This run uses the ASAP7 PDK with modified .lib files. The gates' delay, capacitance and power values were changed, so the results differ from those of the original ASAP7. The other PDK files (.lef, .gds, wire RC) are unchanged.

File: config.mk
export PLATFORM = asap7
export DESIGN_NAME = miss_counter_flat
export DESIGN_NICKNAME = d
export VERILOG_FILES = /design/src/rtl/miss_counter_pkg.sv /design/src/rtl/miss_counter_if.sv /design/src/rtl/miss_counter_sat_incr.sv /design/src/rtl/miss_counter.sv /design/src/flat_wrapper.sv
export SDC_FILE = /design/constraint.sdc
export NUM_CORES = 1
export LEC_CHECK = 0
export BUFFER_PORTS_ARGS = -buffer_cell BUFx3_ASAP7_75t_R
export CAP_MARGIN = 20
export CORE_MARGIN = 3
export CORE_UTILIZATION = 25
export CORNER = WC
export DETAILED_ROUTE_END_ITERATION = 8
export HOLD_SLACK_MARGIN = 6.0
export PLACE_DENSITY = 0.49
export SLEW_MARGIN = 10
export SYNTH_ARGS = -nofsm -noshare
export SYNTH_HDL_FRONTEND = slang
export SYNTH_SLANG_ARGS = --single-unit
export WC_NLDM_LIB_FILES = /design/modified/asap7sc7p5t_AO_RVT_SS_nldm_211120.lib /design/modified/asap7sc7p5t_INVBUF_RVT_SS_nldm_220122.lib /design/modified/asap7sc7p5t_OA_RVT_SS_nldm_211120.lib /design/modified/asap7sc7p5t_SIMPLE_RVT_SS_nldm_211120.lib /design/modified/asap7sc7p5t_SEQ_RVT_SS_nldm_220123.lib
File: constraint.sdc
# times in ps, capacitances in fF
create_clock -name CLOCK -period 300 [get_ports CLOCK]
set_input_delay 60 -clock CLOCK [delete_from_list [all_inputs] [get_ports CLOCK]]
set_output_delay 60 -clock CLOCK [all_outputs]
set_load 2 [all_outputs]
File: src/rtl/miss_counter_pkg.sv
// Shared definitions for the branch-misprediction statistics counter.
package miss_counter_pkg;

  // Default counter width used when the top is instantiated without overrides.
  localparam int MISS_CNT_WIDTH = 16;

  // Widest counter the all-ones helper can describe.
  localparam int MISS_CNT_MAX_WIDTH = 32;

  // All-ones value for a counter of the given width, zero-extended to 32 bits.
  function automatic logic [MISS_CNT_MAX_WIDTH-1:0] all_ones(input int width);
    if (width >= MISS_CNT_MAX_WIDTH) begin
      return '1;
    end
    return (32'd1 << width) - 32'd1;
  endfunction

endpackage

File: src/rtl/miss_counter_if.sv
// Miss strobe and statistics readout between the branch predictor and the counter.
interface miss_counter_if
  import miss_counter_pkg::*;
#(
  parameter int WIDTH = MISS_CNT_WIDTH
);

  logic             MISS;
  logic [WIDTH-1:0] MISSES;
  logic             SATURATED;

  // Predictor / tooling side: raises misses, reads the statistics.
  modport master (
    output MISS,
    input  MISSES,
    input  SATURATED
  );

  // Counter side: samples misses, publishes the statistics.
  modport slave (
    input  MISS,
    output MISSES,
    output SATURATED
  );

endinterface

File: src/rtl/miss_counter_sat_incr.sv
// Combinational saturating incrementer: adds one when enabled, never wraps past all-ones.
module sat_incr #(
  parameter int WIDTH = 16
) (
  input  logic [WIDTH-1:0] value,
  input  logic             en,
  output logic [WIDTH-1:0] next,
  output logic             at_max
);

  logic [WIDTH:0] sum;

  // The carry out of value+1 is set exactly when value is all-ones.
  assign sum    = {1'b0, value} + {{WIDTH{1'b0}}, 1'b1};
  assign at_max = sum[WIDTH];

  // Hold the value when disabled or already at the ceiling.
  assign next = (en && !at_max) ? sum[WIDTH-1:0] : value;

endmodule

File: src/rtl/miss_counter.sv
// Branch-misprediction statistics counter: counts cycles with MISS high, saturating,
// with a sticky flag once the count reaches all-ones.
module miss_counter
  import miss_counter_pkg::*;
#(
  parameter int WIDTH = MISS_CNT_WIDTH
) (
  input  logic         CLOCK,
  input  logic         INIT,
  miss_counter_if.slave bus
);

  localparam logic [WIDTH-1:0] MAX_COUNT = WIDTH'(all_ones(WIDTH));

  logic [WIDTH-1:0] misses_q;
  logic             saturated_q;
  logic [WIDTH-1:0] next_count;
  logic             at_max;
  logic             miss_valid;

  // An unknown or floating strobe counts as no miss so the total never goes X.
  assign miss_valid = (bus.MISS === 1'b1);

  sat_incr #(
    .WIDTH(WIDTH)
  ) u_sat_incr (
    .value  (misses_q),
    .en     (miss_valid),
    .next   (next_count),
    .at_max (at_max)
  );

  // Count register and sticky flag; INIT wins over MISS on the same edge.
  always_ff @(posedge CLOCK) begin
    if (INIT) begin
      misses_q    <= '0;
      saturated_q <= 1'b0;
    end else begin
      misses_q    <= next_count;
      saturated_q <= saturated_q | at_max | (next_count == MAX_COUNT);
    end
  end

  assign bus.MISSES    = misses_q;
  assign bus.SATURATED = saturated_q;

endmodule

File: src/flat_wrapper.sv
// flat-port wrapper written by rule: the top's interface ports become plain ports
module miss_counter_flat import miss_counter_pkg::*;
#(
  parameter int WIDTH = MISS_CNT_WIDTH
)
  (CLOCK, INIT, bus_MISS, bus_MISSES, bus_SATURATED);
  miss_counter_if #(.WIDTH(WIDTH)) bus_i ();
  input  logic CLOCK;
  input  logic INIT;
  input wire logic [$bits(bus_i.MISS)-1:0] bus_MISS;
  output wire logic [$bits(bus_i.MISSES)-1:0] bus_MISSES;
  output wire logic [$bits(bus_i.SATURATED)-1:0] bus_SATURATED;
  assign bus_i.MISS = bus_MISS;
  assign bus_MISSES = bus_i.MISSES;
  assign bus_SATURATED = bus_i.SATURATED;
  miss_counter #(.WIDTH(WIDTH)) u_core (.CLOCK(CLOCK), .INIT(INIT), .bus(bus_i));
endmodule
File: asap7_excerpts/config.mk
# Some lines of asap7/config.mk
# A value set with ?= is a default, which the design's own settings replace.
export DONT_USE_CELLS          = *x1p*_ASAP7* *xp*_ASAP7*
export DONT_USE_CELLS          += SDF* ICG*
export IO_PLACER_H             ?= M4
export IO_PLACER_V             ?= M5
export MIN_ROUTING_LAYER       ?= M2
export MIN_CLK_ROUTING_LAYER   ?= M4
export MAX_ROUTING_LAYER       ?= M7
File: asap7_excerpts/tech.lef
# Some lines of asap7/lef/asap7_tech_1x_201209.lef
LAYER M1
  TYPE ROUTING ;
  DIRECTION VERTICAL ;
  PITCH 0.036 ;
  WIDTH 0.018 ;
END M1
LAYER M2
  TYPE ROUTING ;
  DIRECTION HORIZONTAL ;
  WIDTH 0.018 ;
  PITCH 0.045 0.036 ;
END M2
LAYER M3
  TYPE ROUTING ;
  DIRECTION VERTICAL ;
  PITCH 0.036 ;
  WIDTH 0.018 ;
END M3
LAYER M4
  TYPE ROUTING ;
  DIRECTION HORIZONTAL ;
  PITCH 0.048 ;
  WIDTH 0.024 ;
END M4
LAYER M5
  TYPE ROUTING ;
  DIRECTION VERTICAL ;
  PITCH 0.048 ;
  WIDTH 0.024 ;
END M5
LAYER M6
  TYPE ROUTING ;
  DIRECTION HORIZONTAL ;
  PITCH 0.064 ;
  WIDTH 0.032 ;
END M6
LAYER M7
  TYPE ROUTING ;
  DIRECTION VERTICAL ;
  PITCH 0.064 ;
  WIDTH 0.032 ;
  TYPE ROUTING ;
  DIRECTION VERTICAL ;
END M7
# Some lines of asap7/lef/asap7sc7p5t_28_R_1x_220121a.lef
SITE asap7sc7p5t
  CLASS CORE ;
  SIZE 0.054 BY 0.270 ;
END asap7sc7p5t
File: asap7_excerpts/setRC.tcl
# Some lines of asap7/setRC.tcl
# Resistance in kohm and capacitance in fF, per um of wire. Final timing uses extracted values instead.
set_layer_rc -layer M2 -resistance 4.62311E-02 -capacitance 1.84542E-01
set_layer_rc -layer M3 -resistance 3.63251E-02 -capacitance 1.53955E-01
set_layer_rc -layer M4 -resistance 2.03083E-02 -capacitance 1.89434E-01
set_layer_rc -layer M5 -resistance 1.93005E-02 -capacitance 1.71593E-01
set_layer_rc -layer M6 -resistance 1.18619E-02 -capacitance 1.76146E-01
set_layer_rc -layer M7 -resistance 1.25311E-02 -capacitance 1.47030E-01
set_wire_rc -signal -resistance 3.23151E-02 -capacitance 1.73323E-01
set_wire_rc -clock -resistance 5.13971E-02 -capacitance 1.44549E-01
File: asap7_excerpts/modified/cells.lib
/* modified .lib (not the original values) */
/* Excerpt of the modified library that the flow read. It holds, for a selection of cell families,
   the type with the most total area after synthesis of the first run. It also covers part of the
   worst setup path after layout of the first run. Delay tables are given for some arcs of that
   path, cut to the rows and columns near its slews and loads. Where several tables fit an arc's
   edges, the slowest sets its delay; tables that set no delay on this path are left out. The other
   tables are samples, cut to their first index points. Units and nominal conditions, the same in
   each file, are given once. Everything else is left out. */
/* /design/modified/asap7sc7p5t_AO_RVT_SS_nldm_211120.lib (modified) */
library (asap7sc7p5t_AO_RVT_SS_nldm_211120) {
  delay_model : table_lookup;
  capacitive_load_unit (1,ff);
  leakage_power_unit : "1pW";
  time_unit : "1ps";
  voltage_unit : "1V";
  nom_voltage : 0.63;
  lu_table_template (delay_template_7x7_x1) {
    variable_1 : input_net_transition;
    variable_2 : total_output_net_capacitance;
  }
  cell (AO211x2_ASAP7_75t_R) {
    area : 0.23328;
    leakage_power () {
      value : 2237.27;
    }
    pin (Y) {
      direction : output;
      function : "(A1 * A2) + (B) + (C)";
      max_capacitance : 92.16;
      timing () {
        related_pin : "A1";
        timing_sense : positive_unate;
        timing_type : combinational;
        cell_rise (delay_template_7x7_x1) {
          index_1 ("5, 10");
          index_2 ("1.44, 2.88");
          values ( \
            "20.1513, 23.3669", \
            "20.8899, 24.1037" \
          );
        }
      }
    }
    pin (A1) {
      direction : input;
      capacitance : 0.809802;
    }
    pin (A2) {
      direction : input;
      capacitance : 0.762219;
    }
    pin (B) {
      direction : input;
      capacitance : 0.737282;
    }
    pin (C) {
      direction : input;
      capacitance : 0.77542;
    }
  }
}
/* /design/modified/asap7sc7p5t_INVBUF_RVT_SS_nldm_220122.lib (modified) */
library (asap7sc7p5t_INVBUF_RVT_SS_nldm_211120) {
  lu_table_template (delay_template_7x7_x1) {
    variable_1 : input_net_transition;
    variable_2 : total_output_net_capacitance;
  }
  cell (BUFx6f_ASAP7_75t_R) {
    area : 0.1458;
    leakage_power () {
      value : 6053.75;
    }
    pin (Y) {
      direction : output;
      function : "A";
      max_capacitance : 184.32;
      timing () {
        related_pin : "A";
        timing_sense : positive_unate;
        timing_type : combinational;
        cell_rise (delay_template_7x7_x1) {
          index_1 ("5, 10, 20");
          index_2 ("2.88, 5.76");
          values ( \
            "16.4268, 19.457", \
            "17.9483, 21.0302", \
            "20.8722, 23.8772" \
          );
        }
      }
    }
    pin (A) {
      direction : input;
      capacitance : 1.15282;
    }
  }
  cell (INVx1_ASAP7_75t_R) {
    area : 0.04374;
    leakage_power () {
      value : 848.59;
    }
    pin (Y) {
      direction : output;
      function : "!A";
      max_capacitance : 46.08;
      timing () {
        related_pin : "A";
        timing_sense : negative_unate;
        timing_type : combinational;
        cell_rise (delay_template_7x7_x1) {
          index_1 ("5, 10");
          index_2 ("0.72, 1.44");
          values ( \
            "9.33987, 13.7459", \
            "11.0032, 15.4396" \
          );
        }
      }
    }
    pin (A) {
      direction : input;
      capacitance : 0.561403;
    }
  }
}
/* /design/modified/asap7sc7p5t_OA_RVT_SS_nldm_211120.lib (modified) */
library (asap7sc7p5t_OA_RVT_SS_nldm_211120) {
  lu_table_template (delay_template_7x7_x1) {
    variable_1 : input_net_transition;
    variable_2 : total_output_net_capacitance;
  }
  cell (OA21x2_ASAP7_75t_R) {
    area : 0.10206;
    leakage_power () {
      value : 3319.25;
    }
    pin (Y) {
      direction : output;
      function : "(A1 * B) + (A2 * B)";
      max_capacitance : 92.16;
    }
    pin (A1) {
      direction : input;
      capacitance : 0.513005;
    }
    pin (A2) {
      direction : input;
      capacitance : 0.542924;
    }
    pin (B) {
      direction : input;
      capacitance : 0.531608;
    }
  }
  cell (OAI22x1_ASAP7_75t_R) {
    area : 0.1458;
    pin (Y) {
      direction : output;
      function : "(!A1 * !A2) + (!B1 * !B2)";
      max_capacitance : 46.08;
      timing () {
        related_pin : "A1";
        timing_sense : negative_unate;
        timing_type : combinational;
        when : "(!A2 * B1 * !B2)";
        cell_rise (delay_template_7x7_x1) {
          index_1 ("20, 40");
          index_2 ("0.72, 1.44, 2.88");
          values ( \
            "15.1276, 18.9553, 26.5403", \
            "18.2118, 22.6131, 30.354" \
          );
        }
      }
    }
    pin (A1) {
      direction : input;
      capacitance : 0.986373;
    }
    pin (A2) {
      direction : input;
      capacitance : 1.12479;
    }
    pin (B1) {
      direction : input;
      capacitance : 0.900174;
    }
    pin (B2) {
      direction : input;
      capacitance : 1.03847;
    }
  }
}
/* /design/modified/asap7sc7p5t_SIMPLE_RVT_SS_nldm_211120.lib (modified) */
library (asap7sc7p5t_SIMPLE_RVT_SS_nldm_211120) {
  lu_table_template (delay_template_7x7_x1) {
    variable_1 : input_net_transition;
    variable_2 : total_output_net_capacitance;
  }
  power_lut_template (power_template_7x7_x1) {
    variable_1 : input_transition_time;
    variable_2 : total_output_net_capacitance;
  }
  cell (AND2x2_ASAP7_75t_R) {
    area : 0.08748;
    leakage_power () {
      value : 2348.8;
    }
    pin (Y) {
      direction : output;
      function : "(A * B)";
      max_capacitance : 92.16;
      timing () {
        related_pin : "A";
        timing_sense : positive_unate;
        timing_type : combinational;
        cell_rise (delay_template_7x7_x1) {
          index_1 ("5, 10");
          index_2 ("1.44, 2.88, 5.76");
          values ( \
            "15.8657, 19.0469, 24.6501", \
            "16.6652, 19.8449, 25.4519" \
          );
        }
      }
    }
    pin (A) {
      direction : input;
      capacitance : 0.52357;
    }
    pin (B) {
      direction : input;
      capacitance : 0.573754;
    }
  }
  cell (NAND2x1_ASAP7_75t_R) {
    area : 0.08748;
    leakage_power () {
      value : 1162.69;
    }
    pin (Y) {
      direction : output;
      function : "(!A) + (!B)";
      max_capacitance : 46.08;
      timing () {
        related_pin : "A";
        timing_sense : negative_unate;
        timing_type : combinational;
        cell_rise (delay_template_7x7_x1) {
          index_1 ("5, 10, 20");
          index_2 ("0.72, 1.44, 2.88");
          values ( \
            "12.5298, 16.5029, 24.2816", \
            "13.9062, 17.9133, 25.7243", \
            "16.8674, 20.8503, 28.6615" \
          );
        }
      }
    }
    pin (A) {
      direction : input;
      capacitance : 0.934148;
    }
    pin (B) {
      direction : input;
      capacitance : 0.933688;
    }
  }
  cell (NOR3x1_ASAP7_75t_R) {
    area : 0.16038;
    leakage_power () {
      value : 1573.59;
    }
    pin (Y) {
      direction : output;
      function : "(!A * !B * !C)";
      max_capacitance : 46.08;
      timing () {
        related_pin : "A";
        timing_sense : negative_unate;
        timing_type : combinational;
        cell_rise (delay_template_7x7_x1) {
          index_1 ("10, 20, 40, 80");
          index_2 ("0.72, 1.44, 2.88, 5.76");
          values ( \
            "10.4734, 13.8806, 20.4706, 33.5231", \
            "12.2938, 15.6066, 22.2695, 35.3053", \
            "14.8828, 19.1854, 26.2457, 39.2064", \
            "17.8039, 23.431, 32.6925, 47.3697" \
          );
        }
      }
      internal_power () {
        related_pin : "C";
        rise_power (power_template_7x7_x1) {
          index_1 ("5, 10");
          index_2 ("0.72, 1.44, 2.88");
          values ( \
            "0.703736, 0.703944, 0.704618", \
            "0.701883, 0.703476, 0.704867" \
          );
        }
      }
    }
    pin (A) {
      direction : input;
      capacitance : 1.26138;
    }
    pin (B) {
      direction : input;
      capacitance : 1.22273;
    }
    pin (C) {
      direction : input;
      capacitance : 1.1767;
    }
  }
  cell (OR4x1_ASAP7_75t_R) {
    area : 0.10206;
    leakage_power () {
      value : 723.065;
    }
    pin (Y) {
      direction : output;
      function : "(A) + (B) + (C) + (D)";
      max_capacitance : 46.08;
      timing () {
        related_pin : "D";
        timing_sense : positive_unate;
        timing_type : combinational;
        cell_fall (delay_template_7x7_x1) {
          index_1 ("10, 20");
          index_2 ("1.44, 2.88, 5.76");
          values ( \
            "46.2383, 53.509, 65.55", \
            "47.5365, 54.805, 66.8434" \
          );
        }
      }
    }
    pin (A) {
      direction : input;
      capacitance : 0.548448;
    }
    pin (B) {
      direction : input;
      capacitance : 0.504781;
    }
    pin (C) {
      direction : input;
      capacitance : 0.500794;
    }
    pin (D) {
      direction : input;
      capacitance : 0.519697;
    }
  }
  cell (XNOR2x2_ASAP7_75t_R) {
    area : 0.16038;
    leakage_power () {
      value : 3378.36;
    }
    pin (Y) {
      direction : output;
      function : "(A * B) + (!A * !B)";
      max_capacitance : 92.16;
      timing () {
        related_pin : "A";
        timing_sense : negative_unate;
        timing_type : combinational;
        when : "!B";
        cell_fall (delay_template_7x7_x1) {
          index_1 ("20, 40, 80");
          index_2 ("1.44, 2.88");
          values ( \
            "49.8056, 54.7635", \
            "55.2903, 60.2361", \
            "63.1325, 68.1101" \
          );
        }
      }
      internal_power () {
        related_pin : "B";
        when : "!A";
        rise_power (power_template_7x7_x1) {
          index_1 ("5, 10");
          index_2 ("1.44, 2.88, 5.76");
          values ( \
            "0.417496, 0.423453, 0.429219", \
            "0.413676, 0.419507, 0.425295" \
          );
        }
      }
    }
    pin (A) {
      direction : input;
      capacitance : 0.784906;
    }
    pin (B) {
      direction : input;
      capacitance : 0.747148;
    }
  }
}
/* /design/modified/asap7sc7p5t_SEQ_RVT_SS_nldm_220123.lib (modified) */
library (asap7sc7p5t_SEQ_RVT_SS_nldm_220123) {
  lu_table_template (delay_template_7x7) {
    variable_1 : input_net_transition;
    variable_2 : total_output_net_capacitance;
  }
  power_lut_template (passive_power_template_7x1) {
    variable_1 : input_transition_time;
  }
  cell (DFFHQNx1_ASAP7_75t_R) {
    area : 0.2916;
    leakage_power () {
      value : 3053.79;
    }
    pin (QN) {
      direction : output;
      function : "IQN";
      max_capacitance : 46.08;
      timing () {
        related_pin : "CLK";
        timing_sense : non_unate;
        timing_type : rising_edge;
        cell_fall (delay_template_7x7) {
          index_1 ("20, 40");
          index_2 ("0.72, 1.44");
          values ( \
            "39.4188, 43.8198", \
            "43.0395, 47.4384" \
          );
        }
      }
    }
    pin (CLK) {
      direction : input;
      capacitance : 0.442172;
      internal_power () {
        when : "(!D * !QN)";
        fall_power (passive_power_template_7x1) {
          index_1 ("5, 10, 20");
          values ( \
            "0.469354, 0.467167, 0.462906" \
          );
        }
      }
    }
    pin (D) {
      direction : input;
      capacitance : 0.519479;
    }
    ff (IQN,IQNN) {
      clocked_on : "CLK";
      next_state : "!D";
    }
  }
}
(results with the modified .lib)
After elaboration in Yosys (flattened, before gate mapping)
Cells that the tools add are included.
{ "classes": {"add_sub_neg": 1, "n_eq_ne": 2, "mux": 1, "bitwise_logic": 2, "reduce_logical": 2} }
{ "ops": {"columns": ["op", "n"], "rows": [
  ["16-bit by 1-bit adder with 17-bit output, second input constant", 1],
  ["16-bit equality test, second input constant", 1],
  ["16-bit 2-to-1 mux", 1],
  ["1-bit bitwise OR", 2],
  ["1-bit === test, second input constant", 1],
  ["1-bit logical AND", 1],
  ["1-bit zero test", 1]
]} }
{ "word_totals": {"register_bits": 17, "inputBits": 3, "word_cells": 10} }

Longest topological paths before layout
Gate-level depths: netlist of the first run.
{ "depth": {"word_depth": 6, "depth_mapped": 7, "mapped_depth_nobuf": 6} }

Cells and area by module
From an unflattened synthesis of the first run, not the netlist that was laid out.
{ "hier_totals": {"hier_cells": 116, "area_unflattened_um2": 14.565} }
{ "by_module_without_submodules": {"columns": ["module", "n_inst", "cells_each", "area_per_inst_um2", "seq_area_each_um2"], "rows": [
  ["miss_counter", 1, 58, 8.004, 4.957],
  ["sat_incr", 1, 58, 6.561, 0.000]
]} }

Least setup slack after synthesis of the first run
No wires, ideal clock.
{ "synth_timing": {"kind": "register to register", "from": "reg u_core.misses_q[14] (netlist: u_core.bus.MISSES[14])", "to": "reg u_core.saturated_q (netlist: u_core.bus.SATURATED)", "setup_time_ps": 15.9, "arrival_ps": 327.5, "slack_ps": -43.4, "stages_incl_launch_ff": 8, "synth_period_minus_slack_ps": 343.4, "path_cell_list": "DFFHQNx1 OR4x2 OR3x2 OA211x2 BUFx6f OR4x1 OR5x1 OAI22x1"} }
{ "synth_between": {"elab_chain_len": 6, "word_cells_on_any_way": 7, "classes_between": "add/sub (1); eq/ne (1); mux (1); bitwise (2); reduce/logical (2)"} }
{ "synth_rtl": {"columns": ["item", "line", "rtl"], "rows": [
  ["start, declared", "miss_counter.sv:15", "logic [WIDTH-1:0] misses_q;"],
  ["start signal, assigned", "miss_counter.sv:39", "misses_q <= next_count;"],
  ["16-bit by 1-bit adder with 17-bit output", "miss_counter_sat_incr.sv:14", "assign sum = {1'b0, value} + {{WIDTH{1'b0}}, 1'b1};"],
  ["1-bit zero test", "miss_counter_sat_incr.sv:18", "assign next = (en && !at_max) ? sum[WIDTH-1:0] : value;"],
  ["1-bit logical AND", "miss_counter_sat_incr.sv:18", null],
  ["16-bit 2-to-1 mux", "miss_counter_sat_incr.sv:18", null],
  ["16-bit equality test", "miss_counter.sv:40", "saturated_q <= saturated_q | at_max | (next_count == MAX_COUNT);"],
  ["1-bit bitwise OR (*)", "miss_counter.sv:40", null],
  ["end signal, assigned", "miss_counter.sv:40", null],
  ["end, declared", "miss_counter.sv:16", "logic saturated_q;"]
]} }
Every way passes the cells marked *; elsewhere a longest branch is shown, timed or not.
A chain may end at the register's enable or synchronous reset.

Worst setup path in the final report of the first run
{ "layout_timing": {"from": "reg u_core.misses_q[2] (netlist: u_core.bus.MISSES[2])", "to": "reg u_core.saturated_q (netlist: u_core.bus.SATURATED)"} }
The elaborated chain is that of the path after synthesis.

Use of the excerpt's cells after synthesis of the first run
{ "synth_cells_by_type": {"columns": ["cell_type", "n", "area_um2"], "rows": [
  ["DFFHQNx1", 17, 4.957],
  ["NOR3x1", 7, 1.123],
  ["XNOR2x2", 6, 0.962],
  ["INVx1", 19, 0.831],
  ["AND2x2", 7, 0.612],
  ["OR4x1", 6, 0.612],
  ["OA21x2", 5, 0.510],
  ["AO211x2", 1, 0.233],
  ["NAND2x1", 2, 0.175],
  ["BUFx6f", 1, 0.146],
  ["OAI22x1", 1, 0.146],
  ["other types (19)", 39, 4.068],
  ["total", 111, 14.376]
]} }

Slew, load and delay along the final worst setup path of the first run
Extracted parasitics: loads include the wires, and delays are computed at the effective capacitance, not at the whole load.
{ "layout_path_start": {"kind": "register to register", "launch_clk_at_ps": 50.2} }
{ "layout_path_arcs": {"columns": ["cell_type", "arc", "edges", "wire_delay_in_ps", "input_slew_ps", "output_load_fF", "cell_delay_ps", "t_out_ps"], "rows": [
  ["DFFHQNx1", "CLK->QN", "rise->fall", 0.0, 34.9, 1.22, 45.1, 95.4],
  ["OR4x1", "D->Y", "fall->fall", 0.1, 19.6, 3.87, 58.5, 153.9],
  ["OR4x1", "B->Y", "fall->fall", 0.8, 40.6, 3.41, 57.3, 212.1],
  ["NOR3x1", "A->Y", "fall->rise", 0.4, 36.7, 1.45, 18.6, 231.1],
  ["XNOR2x2", "A->Y", "rise->fall", 0.1, 25.6, 1.26, 50.7, 281.9],
  ["OR5x1", "D->Y", "fall->fall", 0.1, 15.8, 1.08, 54.2, 336.2],
  ["OAI22x1", "A1->Y", "fall->rise", 0.1, 21.5, 0.63, 14.9, 351.2]
]} }
{ "layout_capture": {"arrival_ps": 351.2, "required_ps": 340.0, "slack_ps": -11.2} }

(results with the modified .lib)
==> flow_summary_export.csv, run 1 <==
group,metric,value,unit
synth,synth.top_cells.by_area,"DFFHQNx1 (34%), NOR3x1 (7.8%), XNOR2x2 (6.7%), INVx1 (5.8%), NOR2x1 (4.9%)",
sta,holdWs,28.6,ps
clock_tree,clockBufferDepth,2,
placement,port_buffers,19,
grt,grt_pass1_vias,1144,
synth,yosysTopAreaCellShare,34.5,%
sta,setup_viol,1,
synth,async_reset_ff_share,0,%
cells_and_area,layout.nets,168,
clock_tree,clock-sinks,17,
min_path,worstHoldPathType,"in2reg",
sta,max_slew_margin,83.2,%
synth,synth-compound-area-share,13.8,%
synth,syn-cell-area,14.4,um2
sta,drv_slew,0,
floorplanning,dieHeight,13.6,um
clock_tree,post_cts_resized,0,
synth,synth.distinct_cells,30,
synth,synth_comb_area_leader,"simple AND/OR/NAND/NOR gates",
clock_tree,cts_buffers,3,
cells_and_area,stdcell_count,218,
critical_path,critPathArrivalTime,351,ps
critical_path,r2r-start,"u_core.bus.MISSES[2]$_SDFF_PP0_",
cells_and_area,fill_cells,276,
clock_tree,cts_tree,"built",
route,wl_per_cell,1.62,um
cells_and_area,drive_gt1_share,54.9,%
grt,grt_max_degree,10,
min_path,hp-start,"INIT",
floorplanning,core_area,54.7,um2
sta,fin_tns_setup,-11.2,ps
sta,rsz0062_at_grt,"true",
synth,yosysSeqAreaShare,34.5,%
job,max-cap-violations,0,
route,vias,1198,
cells_and_area,syn_to_final_growth,38.9,%
floorplanning,fp-row-count,27,
placement,gp_congestion,0.495,
synth,synth_most_common_cell,"INVx1",
floorplanning,die-area,184,um2
power,p_per_area,5080,nW/um2
route,m3WireLength,156,um
route,postRouteWirelength,353,um
placement,dp_hpwl,300,um
synth,synth.largest_area_cell,"DFFHQNx1",
synth,synth_seq_cells,17,
clock_tree,clk-insertion-delay-late,52,ps
sta,worst_pin_slew,53.7,ps
min_path,hold_path_end,"u_core.bus.MISSES[0]$_SDFF_PP0_",
critical_path,r2r_cells,6,
sta,max_freq,3210,MHz
clock_tree,h-tree-depth,1,
critical_path,cp-start-kind,"flip-flop",
power,max-vdd-ir-drop,1.31,mV
sta,finalCritPeriodShare,104,%
route,drt-m2-wl,141,um
grt,grt_overflow,0,
floorplanning,start_util,26.3,%
cells_and_area,multi_input_area,8.08,um2
route,top_layer,"M5",
synth,postSynthCellCount,111,
sta,finalClockSkew,5.61,ps
sta,finalCriticalPeriod,311,ps
floorplanning,pin_count,20,
route,drt_first_iter_violations,7,
placement,numPlacedInstances,213,
clock_tree,cts_root_buffer,"BUFx2",
synth,ys.flop_type,"DFFHQNx1",
critical_path,end_kind,"flip-flop",
clock_tree,cts_hold_buf,0,
power,cellLeakagePower,297,nW
cells_and_area,n_antenna_cell,0,
critical_path,crit_type,"reg2reg",
critical_path,r2r_end,"u_core.bus.SATURATED$_SDFF_PP0_",
synth,synth_xor_area_share,6.69,%
grt,grt_pass1_wl,546,um
clock_tree,cts.clk_slew.worst_paths,39,ps
route,drc_errors,0,
critical_path,worstPathRequired,340,ps
run_status,status,"complete, but fails checks",
floorplanning,die_w,13.6,um
route,routed_via_density,5.50,
grt,grtUsageTotal,2.32,%
synth,syn_nets,114,
route,wl_m4,42,um
synth,yosysWarnings,1,
critical_path,rrSetupSlack,-11,ps
min_path,hold_depth,2,
synth,synth-simple-area-share,35.7,%
run_status,violations,"negative setup slack",
sta,timing.final.hold_violations,0,
synth,ys_top_cells_by_count,"INVx1 (19), DFFHQNx1 (17), NOR2x1 (8), AND2x2 (7), NOR3x1 (7)",
sta,setup_slack,-11.2,ps
route,ant_nets,0,
cells_and_area,ff_latch_area,4.96,um2
route,dr.pass1.iters,2,
synth,synth_fa_ha_area_share,0,%
synth,avgSynthCellArea,0.130,um2
critical_path,crit_path_max_fanout,5,
-- stage by stage --
step	power (W)	utilization, %	worst slack [ps]	cell area, um2
2_1_floorplan	0.0000647	-	-33.6	14.4
5_1_grt	0.000104	36.5	-18.9	20.0
4_1_cts	0.000102	36.4	-7.55	19.9
3_5_place_dp	0.0000683	35.8	-7.82	19.6
6_report	0.000101	36.5	-11.2	20.0
3_3_place_gp	0.0000684	35.8	-8.08	19.6
-- repair_timing --
action                     CTS  global route
pin swaps                    1             4
setup buffers                0             1
setup endpoints to repair    1             1
cloned                       0             0
-- power by group --
part           internal [W]  switching [W]
Combinational    0.00000551     0.00000463
Sequential        0.0000554    0.000000245
Clock             0.0000191      0.0000163
Total             0.0000799      0.0000212
-- worst max-delay path, stage by stage, from the launching register on --
cell	delay [ps]
DFFHQNx1	45
OR4x1	59
OR4x1	57
NOR3x1	19
XNOR2x2	51
OR5x1	54
OAI22x1	15
-- flip-flops by register name, indices dropped and copies added (netlist names) --
| register | cells |
|---|---|
| u_core.bus.MISSES | 16 |
| u_core.bus.SATURATED | 1 |
-- how the worst max path moves through the flow --
stage                                    startpoint                         endpoint  cells after the start
global placement    u_core.bus.MISSES[7]$_SDFF_PP0_  u_core.bus.SATURATED$_SDFF_PP0_                      6
CTS                 u_core.bus.MISSES[5]$_SDFF_PP0_  u_core.bus.SATURATED$_SDFF_PP0_                      6
global route        u_core.bus.MISSES[2]$_SDFF_PP0_  u_core.bus.SATURATED$_SDFF_PP0_                      6
finish              u_core.bus.MISSES[2]$_SDFF_PP0_  u_core.bus.SATURATED$_SDFF_PP0_                      6
floorplan           u_core.bus.MISSES[7]$_SDFF_PP0_  u_core.bus.SATURATED$_SDFF_PP0_                      7
detailed placement  u_core.bus.MISSES[7]$_SDFF_PP0_  u_core.bus.SATURATED$_SDFF_PP0_                      6
-- cell type report --
cell class                 instances  share of cell area (%)
clock buffer                       4                    1.46
tap                               54                    7.88
sequential                        17                    24.8
multi-input combinational         70                    40.4
inverter                          20                    4.53
timing repair buffer              53                    20.9
-- cell families (layout without fill, tap and decap cells) --
group,after synthesis,in the layout
AND/OR/NAND/NOR,49,49
buffers and inverters,24,77
flip-flops,17,17
AO/OA/AOI/OAI,15,15
XOR/XNOR,6,6
-- layout by cell type, fill, tap and decap left out, types with 2 or more instances in the layout --
master,synthesis,final
BUFx3,0,21
NOR3x1,7,7
OR2x2,4,4
AND2x2,7,7
NAND2x1,2,2
AND3x1,3,3
NOR2x1,8,8
OR5x1,2,2
AOI21x1,2,2
OR3x1,3,3
OR4x1,6,6
OA211x2,2,2
XNOR2x2,6,6
INVx1,19,19
OR4x2,4,4
BUFx2,1,36
OA21x2,5,5
DFFHQNx1,17,17
-- metal layers --
metal	GRT usage (%)	vias up
M7	0	-
M6	0	0
M5	0.774	0
M4	1.39	13
M3	4.27	70
M2	4.91	633
M1	-	482
No activity file was read; power rests on OpenSTA's default activity.
==> run 2: changes to the inputs <==
--- a/config.mk
+++ b/config.mk
@@ -5,6 +5,7 @@
 export SDC_FILE = /design/constraint.sdc
 export NUM_CORES = 1
 export LEC_CHECK = 0
+export ABC_AREA = 1
 export BUFFER_PORTS_ARGS = -buffer_cell BUFx3_ASAP7_75t_R
 export CAP_MARGIN = 20
 export CORE_MARGIN = 3
(results with the modified .lib)
==> run 2 against run 1 <==
Against the previous run:
- the run now ends clean
- cell count up 6.4%
- total power down 0.95%
- clock skew down 1.6 ps
- largest power group unchanged
==> flow_summary_export.csv, run 2 <==
group,metric,value,unit
run_status,status,"completed",
cells_and_area,largest_register_ffs,16,
sta,fin_tns_setup,0,ps
critical_path,end_kind,"flip-flop",
critical_path,critPathArrivalTime,316,ps
critical_path,path_cells,"NOR2x1 > AND2x2 > AND2x6 > NAND2x2 > AND2x2 > NOR3x1 > AND2x2 > AND2x4 > AOI21x1 > NOR2x2",
sta,rsz0062_at_grt,"false",
floorplanning,pin_count,20,
route,vias,1252,
min_path,worstHoldPathType,"in2reg",
route,drc_errors,0,
floorplanning,dieHeight,14.6,um
cells_and_area,ff_latch_area,4.96,um2
grt,grt_overflow,0,
cells_and_area,multi_input_area,11.9,um2
synth,synth_seq_cells,17,
cells_and_area,final_cell_mix,"INVx1 (22), NOR2x1 (20), BUFx3 (19), AOI21x1 (18), DFFHQNx1 (17)",
synth,postSynthCellCount,149,
synth,syn_nets,152,
synth,syn-cell-area,18.4,um2
synth,async_reset_ff_share,0,%
sta,max_freq,3770,MHz
sta,drv_slew,0,
clock_tree,cts_tree,"built",
sta,timing.final.hold_violations,0,
critical_path,crit_end,"u_core.bus.SATURATED$_SDFF_PP0_",
critical_path,crit_path_max_fanout,10,
clock_tree,clk-insertion-delay-late,53,ps
floorplanning,core_area,69.1,um2
critical_path,slowest_delay,58,ps
synth,synth.distinct_cells,24,
critical_path,crit_path_start,"u_core.bus.MISSES[1]$_SDFF_PP0_",
clock_tree,clockBufferDepth,2,
cells_and_area,drive_gt1_share,32.6,%
route,top_layer,"M5",
clock_tree,cts_hold_buf,0,
critical_path,cp_top_family,"simple AND/OR/NAND/NOR gates",
synth,yosysSeqAreaShare,27.0,%
sta,holdWs,40.4,ps
clock_tree,cts_buffers,3,
sta,finalCriticalPeriod,265,ps
placement,port_buffers,19,
power,p_per_area,4610,nW/um2
route,postRouteWirelength,395,um
critical_path,rrSetupSlack,35,ps
critical_path,cp_slowest_cell,"DFFHQNx1",
critical_path,crit_top_cell,"AND2x2",
sta,finalClockSkew,4.05,ps
critical_path,worstPathRequired,351,ps
clock_tree,cts_root_buffer,"BUFx2",
critical_path,cp-start-kind,"flip-flop",
grt,grt_max_degree,16,
cells_and_area,fill_cells,331,
route,wl_per_cell,1.70,um
clock_tree,post_cts_resized,0,
critical_path,r2r-start,"u_core.bus.MISSES[1]$_SDFF_PP0_",
floorplanning,die-area,212,um2
cells_and_area,n_antenna_cell,0,
clock_tree,cts_setup_buffers,0,
route,m3WireLength,165,um
route,routed_via_density,5.40,
grt,grt_pass1_vias,1195,
cells_and_area,syn_to_final_growth,18.7,%
route,ant_nets,0,
synth,synth.largest_area_cell,"DFFHQNx1",
sta,finalCritPeriodShare,88.3,%
critical_path,r2r_end,"u_core.bus.SATURATED$_SDFF_PP0_",
sta,worst_pin_slew,76.2,ps
synth,ys.flop_type,"DFFHQNx1",
route,dr.pass1.iters,3,
sta,max_slew_margin,76.2,%
synth,synth_most_common_cell,"INVx1",
clock_tree,h-tree-depth,1,
critical_path,path_depth,10,
route,drt_first_iter_violations,11,
placement,gp_congestion,0.508,
floorplanning,die_w,14.6,um
cells_and_area,final_common_cell,"INVx1",
floorplanning,start_util,26.6,%
clock_tree,clock-sinks,17,
job,max-cap-violations,0,
grt,grtUsageTotal,2.32,%
synth,avgSynthCellArea,0.123,um2
cells_and_area,layout.nets,176,
floorplanning,fp-row-count,30,
placement,dp_hpwl,330,um
grt,grt_pass1_wl,620,um
synth,yosysTopAreaCellShare,27.0,%
critical_path,crit_buf_inv,0,
synth,synth.top_cells.by_area,"DFFHQNx1 (27%), AOI21x1 (11%), NOR2x1 (9.5%), AND2x2 (6.7%), AND3x1 (5.7%)",
power,max-vdd-ir-drop,1.44,mV
route,drt-m2-wl,180,um
sta,setup_viol,0,
synth,ys_top_cells_by_count,"INVx1 (22), NOR2x1 (20), AOI21x1 (18), DFFHQNx1 (17), AND2x2 (14)",
synth,yosysWarnings,1,
route,wl_m4,42,um
critical_path,r2r_cells,10,
critical_path,crit_type,"reg2reg",
clock_tree,cts.clk_slew.worst_paths,39,ps
power,cellLeakagePower,299,nW
-- run 2: changes by cell type after synthesis, sizes merged, moves of 5 or more --
| cell | previous run | this run |
|---|---|---|
| AOI21 | 2 | 18 |
| NOR2 | 8 | 22 |
| AND2 | 7 | 18 |
| OR4 | 10 | 0 |
| AND3 | 3 | 12 |
| XNOR2 | 6 | 0 |
| AOI211 | 1 | 6 |
-- run 2: kinds of logic (layout without fill, tap and decap cells) --
| family | Yosys count | count (layout) | synth area share, % |
|---|---|---|---|
| xor gates and xnor gates | 2 | 2 | 1.75 |
| buffers and inverters | 26 | 49 | 8.25 |
| and+or+nand+nor | 67 | 67 | 36.3 |
| DFF | 17 | 17 | 27.0 |
| AOI/OAI and AO/OA | 37 | 37 | 26.7 |
-- run 2: where the power goes --
| group | switching (W) | total (W) | internal, W |
|---|---|---|---|
| sequential | 0.000000677 | 0.0000560 | 0.0000553 |
| combinational | 0.00000442 | 0.00000817 | 0.00000349 |
| clock | 0.0000172 | 0.0000363 | 0.0000191 |
-- run 2: worst register-to-register path: cells and delay by family, from the launching register on --
| kind | cells | stage delay (ps) |
|---|---|---|
| AO/OA/AOI/OAI | 1 | 12 |
| flip-flops | 1 | 58 |
| AND/OR/NAND/NOR | 9 | 193 |
-- run 2: per-stage QoR --
stage                      power, W  util, %  cells  instance area [um2]  setup WS [ps]
after CTS                  0.000102     31.6    232                 21.8           31.9
after global routing       0.000104     31.6    232                 21.8           21.6
final                      0.000100     31.6    232                 21.8           35.0
after detailed placement  0.0000666     31.1    228                 21.5           30.3
after global placement    0.0000667     31.1    228                 21.5           31.8
after floorplan           0.0000639        -    149                 18.4           52.5
-- run 2: worst min-delay path by stage --
stage	from	end	cells past startpoint
6_report	INIT	u_core.bus.MISSES[7]$_SDFF_PP0_	2
3_5_place_dp	u_core.bus.MISSES[4]$_SDFF_PP0_	u_core.bus.MISSES[4]$_SDFF_PP0_	2
3_3_place_gp	u_core.bus.MISSES[4]$_SDFF_PP0_	u_core.bus.MISSES[4]$_SDFF_PP0_	2
5_1_grt	INIT	u_core.bus.MISSES[11]$_SDFF_PP0_	2
2_1_floorplan	u_core.bus.MISSES[4]$_SDFF_PP0_	u_core.bus.MISSES[4]$_SDFF_PP0_	2
4_1_cts	INIT	u_core.bus.MISSES[11]$_SDFF_PP0_	2
-- run 2: layout make-up --
class | instances | area share [%]
clock buffers | 4 | 1.34
well taps | 60 | 8.02
multi-input cells | 106 | 54.5
flip-flops and latches | 17 | 22.7
repair buffers | 23 | 8.96
inverters | 22 | 4.41
-- run 2: layer usage --
metal | up-vias | track usage [%]
M6 | 0 | 0
M4 | 8 | 1.72
M2 | 652 | 5.46
M7 | - | 0
M3 | 53 | 3.87
M1 | 539 | -
M5 | 0 | 0.339
==> run 3: changes to the inputs <==
--- a/config.mk
+++ b/config.mk
@@ -8,12 +8,14 @@
 export ABC_AREA = 1
 export BUFFER_PORTS_ARGS = -buffer_cell BUFx3_ASAP7_75t_R
 export CAP_MARGIN = 20
+export CELL_PAD_IN_SITES_DETAIL_PLACEMENT = 0
+export CELL_PAD_IN_SITES_GLOBAL_PLACEMENT = 1
 export CORE_MARGIN = 3
 export CORE_UTILIZATION = 25
 export CORNER = WC
 export DETAILED_ROUTE_END_ITERATION = 8
 export HOLD_SLACK_MARGIN = 6.0
-export PLACE_DENSITY = 0.49
+export PLACE_DENSITY = 0.57
 export SLEW_MARGIN = 10
 export SYNTH_ARGS = -nofsm -noshare
 export SYNTH_HDL_FRONTEND = slang
(results with the modified .lib)
==> run 3 against run 2 <==
Against the previous run:
- via count up 1.8%
- combinational power about the same
- flip-flop and latch count unchanged
- total power up 0.60%
- critical endpoint unchanged
- cell count down 0.43%
- clock skew up 1.0 ps
- first-iteration DRC count up 36%
- sequential power about the same
- core utilization down 0.11 points
- critical path type unchanged
- cell area down 0.33%
- largest power group unchanged
- sequential share of layout area up 0.076 points
==> flow_summary_export.csv, run 3 (same netlist as run 2, synthesis figures left out) <==
group,metric,value,unit
power,power.total,0.000101,W
power,p_comb_share,8.1,%
grt,grt_pass1_wl,642,um
cells_and_area,drive_gt1_share,32.2,%
power,p_per_area,4650,nW/um2
clock_tree,cts_tree,"built",
sta,finalCritPeriodShare,91.0,%
clock_tree,cts.clk_slew.worst_paths,41,ps
power,cellLeakagePower,298,nW
grt,grt_max_degree,16,
cells_and_area,largest_register_ffs,16,
route,dr.pass1.iters,2,
grt,grt_overflow,0,
floorplanning,dieHeight,14.6,um
cells_and_area,syn_to_final_growth,18.3,%
power,p_clk_share,36.5,%
sta,worst_pin_slew,78.0,ps
power,p_seq_share,55.4,%
floorplanning,die-area,212,um2
clock_tree,h-tree-depth,1,
clock_tree,cts_buffers,3,
cells_and_area,final_common_cell,"INVx1",
clock_tree,cts_hold_buf,0,
critical_path,crit_type,"reg2reg",
cells_and_area,final_cell_mix,"INVx1 (22), NOR2x1 (20), BUFx3 (19), AOI21x1 (18), DFFHQNx1 (17)",
floorplanning,start_util,26.6,%
power,switching_share,22.7,%
placement,port_buffers,19,
clock_tree,cts_root_buffer,"BUFx2",
floorplanning,die_w,14.6,um
route,drc_errors,0,
route,vias,1274,
floorplanning,core_area,69.1,um2
critical_path,end_kind,"flip-flop",
critical_path,critPathArrivalTime,323,ps
power,p_int,0.0000778,W
sta,finalCriticalPeriod,273,ps
route,drt_first_iter_violations,15,
cells_and_area,stdcell_count,231,
critical_path,worstPathRequired,350,ps
cells_and_area,layout.nets,175,
grt,grt_pass1_vias,1260,
route,postRouteWirelength,409,um
clock_tree,cts_setup_buffers,0,
placement,gp_congestion,0.501,
run_status,status,"completed",
sta,max_slew_margin,75.6,%
job,max-cap-violations,0,
placement,numPlacedInstances,227,
clock_tree,clock-sinks,17,
power,p_switching,0.0000229,W
clock_tree,post_cts_resized,0,
grt,grtUsageTotal,2.40,%
placement,dp_hpwl,341,um
sta,max_freq,3660,MHz
route,routed_via_density,5.52,
floorplanning,pin_count,20,
route,ant_nets,0,
sta,finalClockSkew,5.08,ps
min_path,worstHoldPathType,"in2reg",
floorplanning,fp-row-count,30,
critical_path,crit_path_max_fanout,11,
clock_tree,clk-insertion-delay-late,54,ps
cells_and_area,fill_cells,354,
power,max-vdd-ir-drop,0.961,mV
sta,fin_tns_setup,0,ps
critical_path,cp-start-kind,"flip-flop",
sta,rsz0062_at_grt,"false",
sta,setup_viol,0,
sta,drv_slew,0,
route,wl_per_cell,1.77,um
clock_tree,clockBufferDepth,2,
sta,timing.final.hold_violations,0,
cells_and_area,n_antenna_cell,0,
-- run 3: power groups by stage --
stage | sequential, W | combinational [W] | clock (W)
global placement | 0.0000583 | 0.00000835 | 0
floorplan | 0.0000582 | 0.00000573 | 0
detailed placement | 0.0000583 | 0.00000835 | 0
finish | 0.0000560 | 0.00000820 | 0.0000369
global route | 0.0000560 | 0.00000869 | 0.0000390
CTS | 0.0000560 | 0.00000836 | 0.0000374
-- run 3: routing by layer --
layer | GRT usage (%) | vias up | routed length, um
M1 | - | 537 | -
M2 | 4.99 | 683 | 169
M5 | 0.508 | 0 | 10
M7 | 0 | - | 0
M6 | 0 | 0 | 0
M4 | 1.89 | 12 | 46
M3 | 4.38 | 42 | 183
-- run 3: stage by stage --
step	hold WS (ps)	setup slack, ps	area [um2]	util [%]
2_1_floorplan	52.5	52.5	18.4	-
3_3_place_gp	56.8	32.0	21.4	31.0
3_5_place_dp	56.0	29.7	21.4	31.0
4_1_cts	40.1	27.5	21.7	31.5
5_1_grt	40.2	16.5	21.7	31.5
6_report	40.8	27.1	21.7	31.5
-- run 3: critical path, stage by stage (launching register included) --
cell and delay, ps:
DFFHQNx1 59, NOR2x1 21, AND2x2 27, AND2x4 21
NAND2x2 40, AND2x2 32, NOR3x1 12, AND2x2 19
AND2x4 14, AOI21x1 12, NOR2x2 9
-- run 3: layout make-up --
class	instances	area, um2	area share, %
clock buffers	4	0.292	1.34
inverters	22	0.962	4.43
multi-input cells	106	11.9	54.7
flip-flops and latches	17	4.96	22.8
well taps	60	1.75	8.05
repair buffers	22	1.88	8.65
-- run 3: worst paths after layout --
kind,from,cells past startpoint,to,slack (ps)
max,u_core.bus.MISSES[9]$_SDFF_PP0_,10,u_core.bus.SATURATED$_SDFF_PP0_,27
min,INIT,2,u_core.bus.MISSES[11]$_SDFF_PP0_,41
max reg2reg,u_core.bus.MISSES[9]$_SDFF_PP0_,10,u_core.bus.SATURATED$_SDFF_PP0_,27
min reg2reg,u_core.bus.MISSES[4]$_SDFF_PP0_,2,u_core.bus.MISSES[4]$_SDFF_PP0_,55
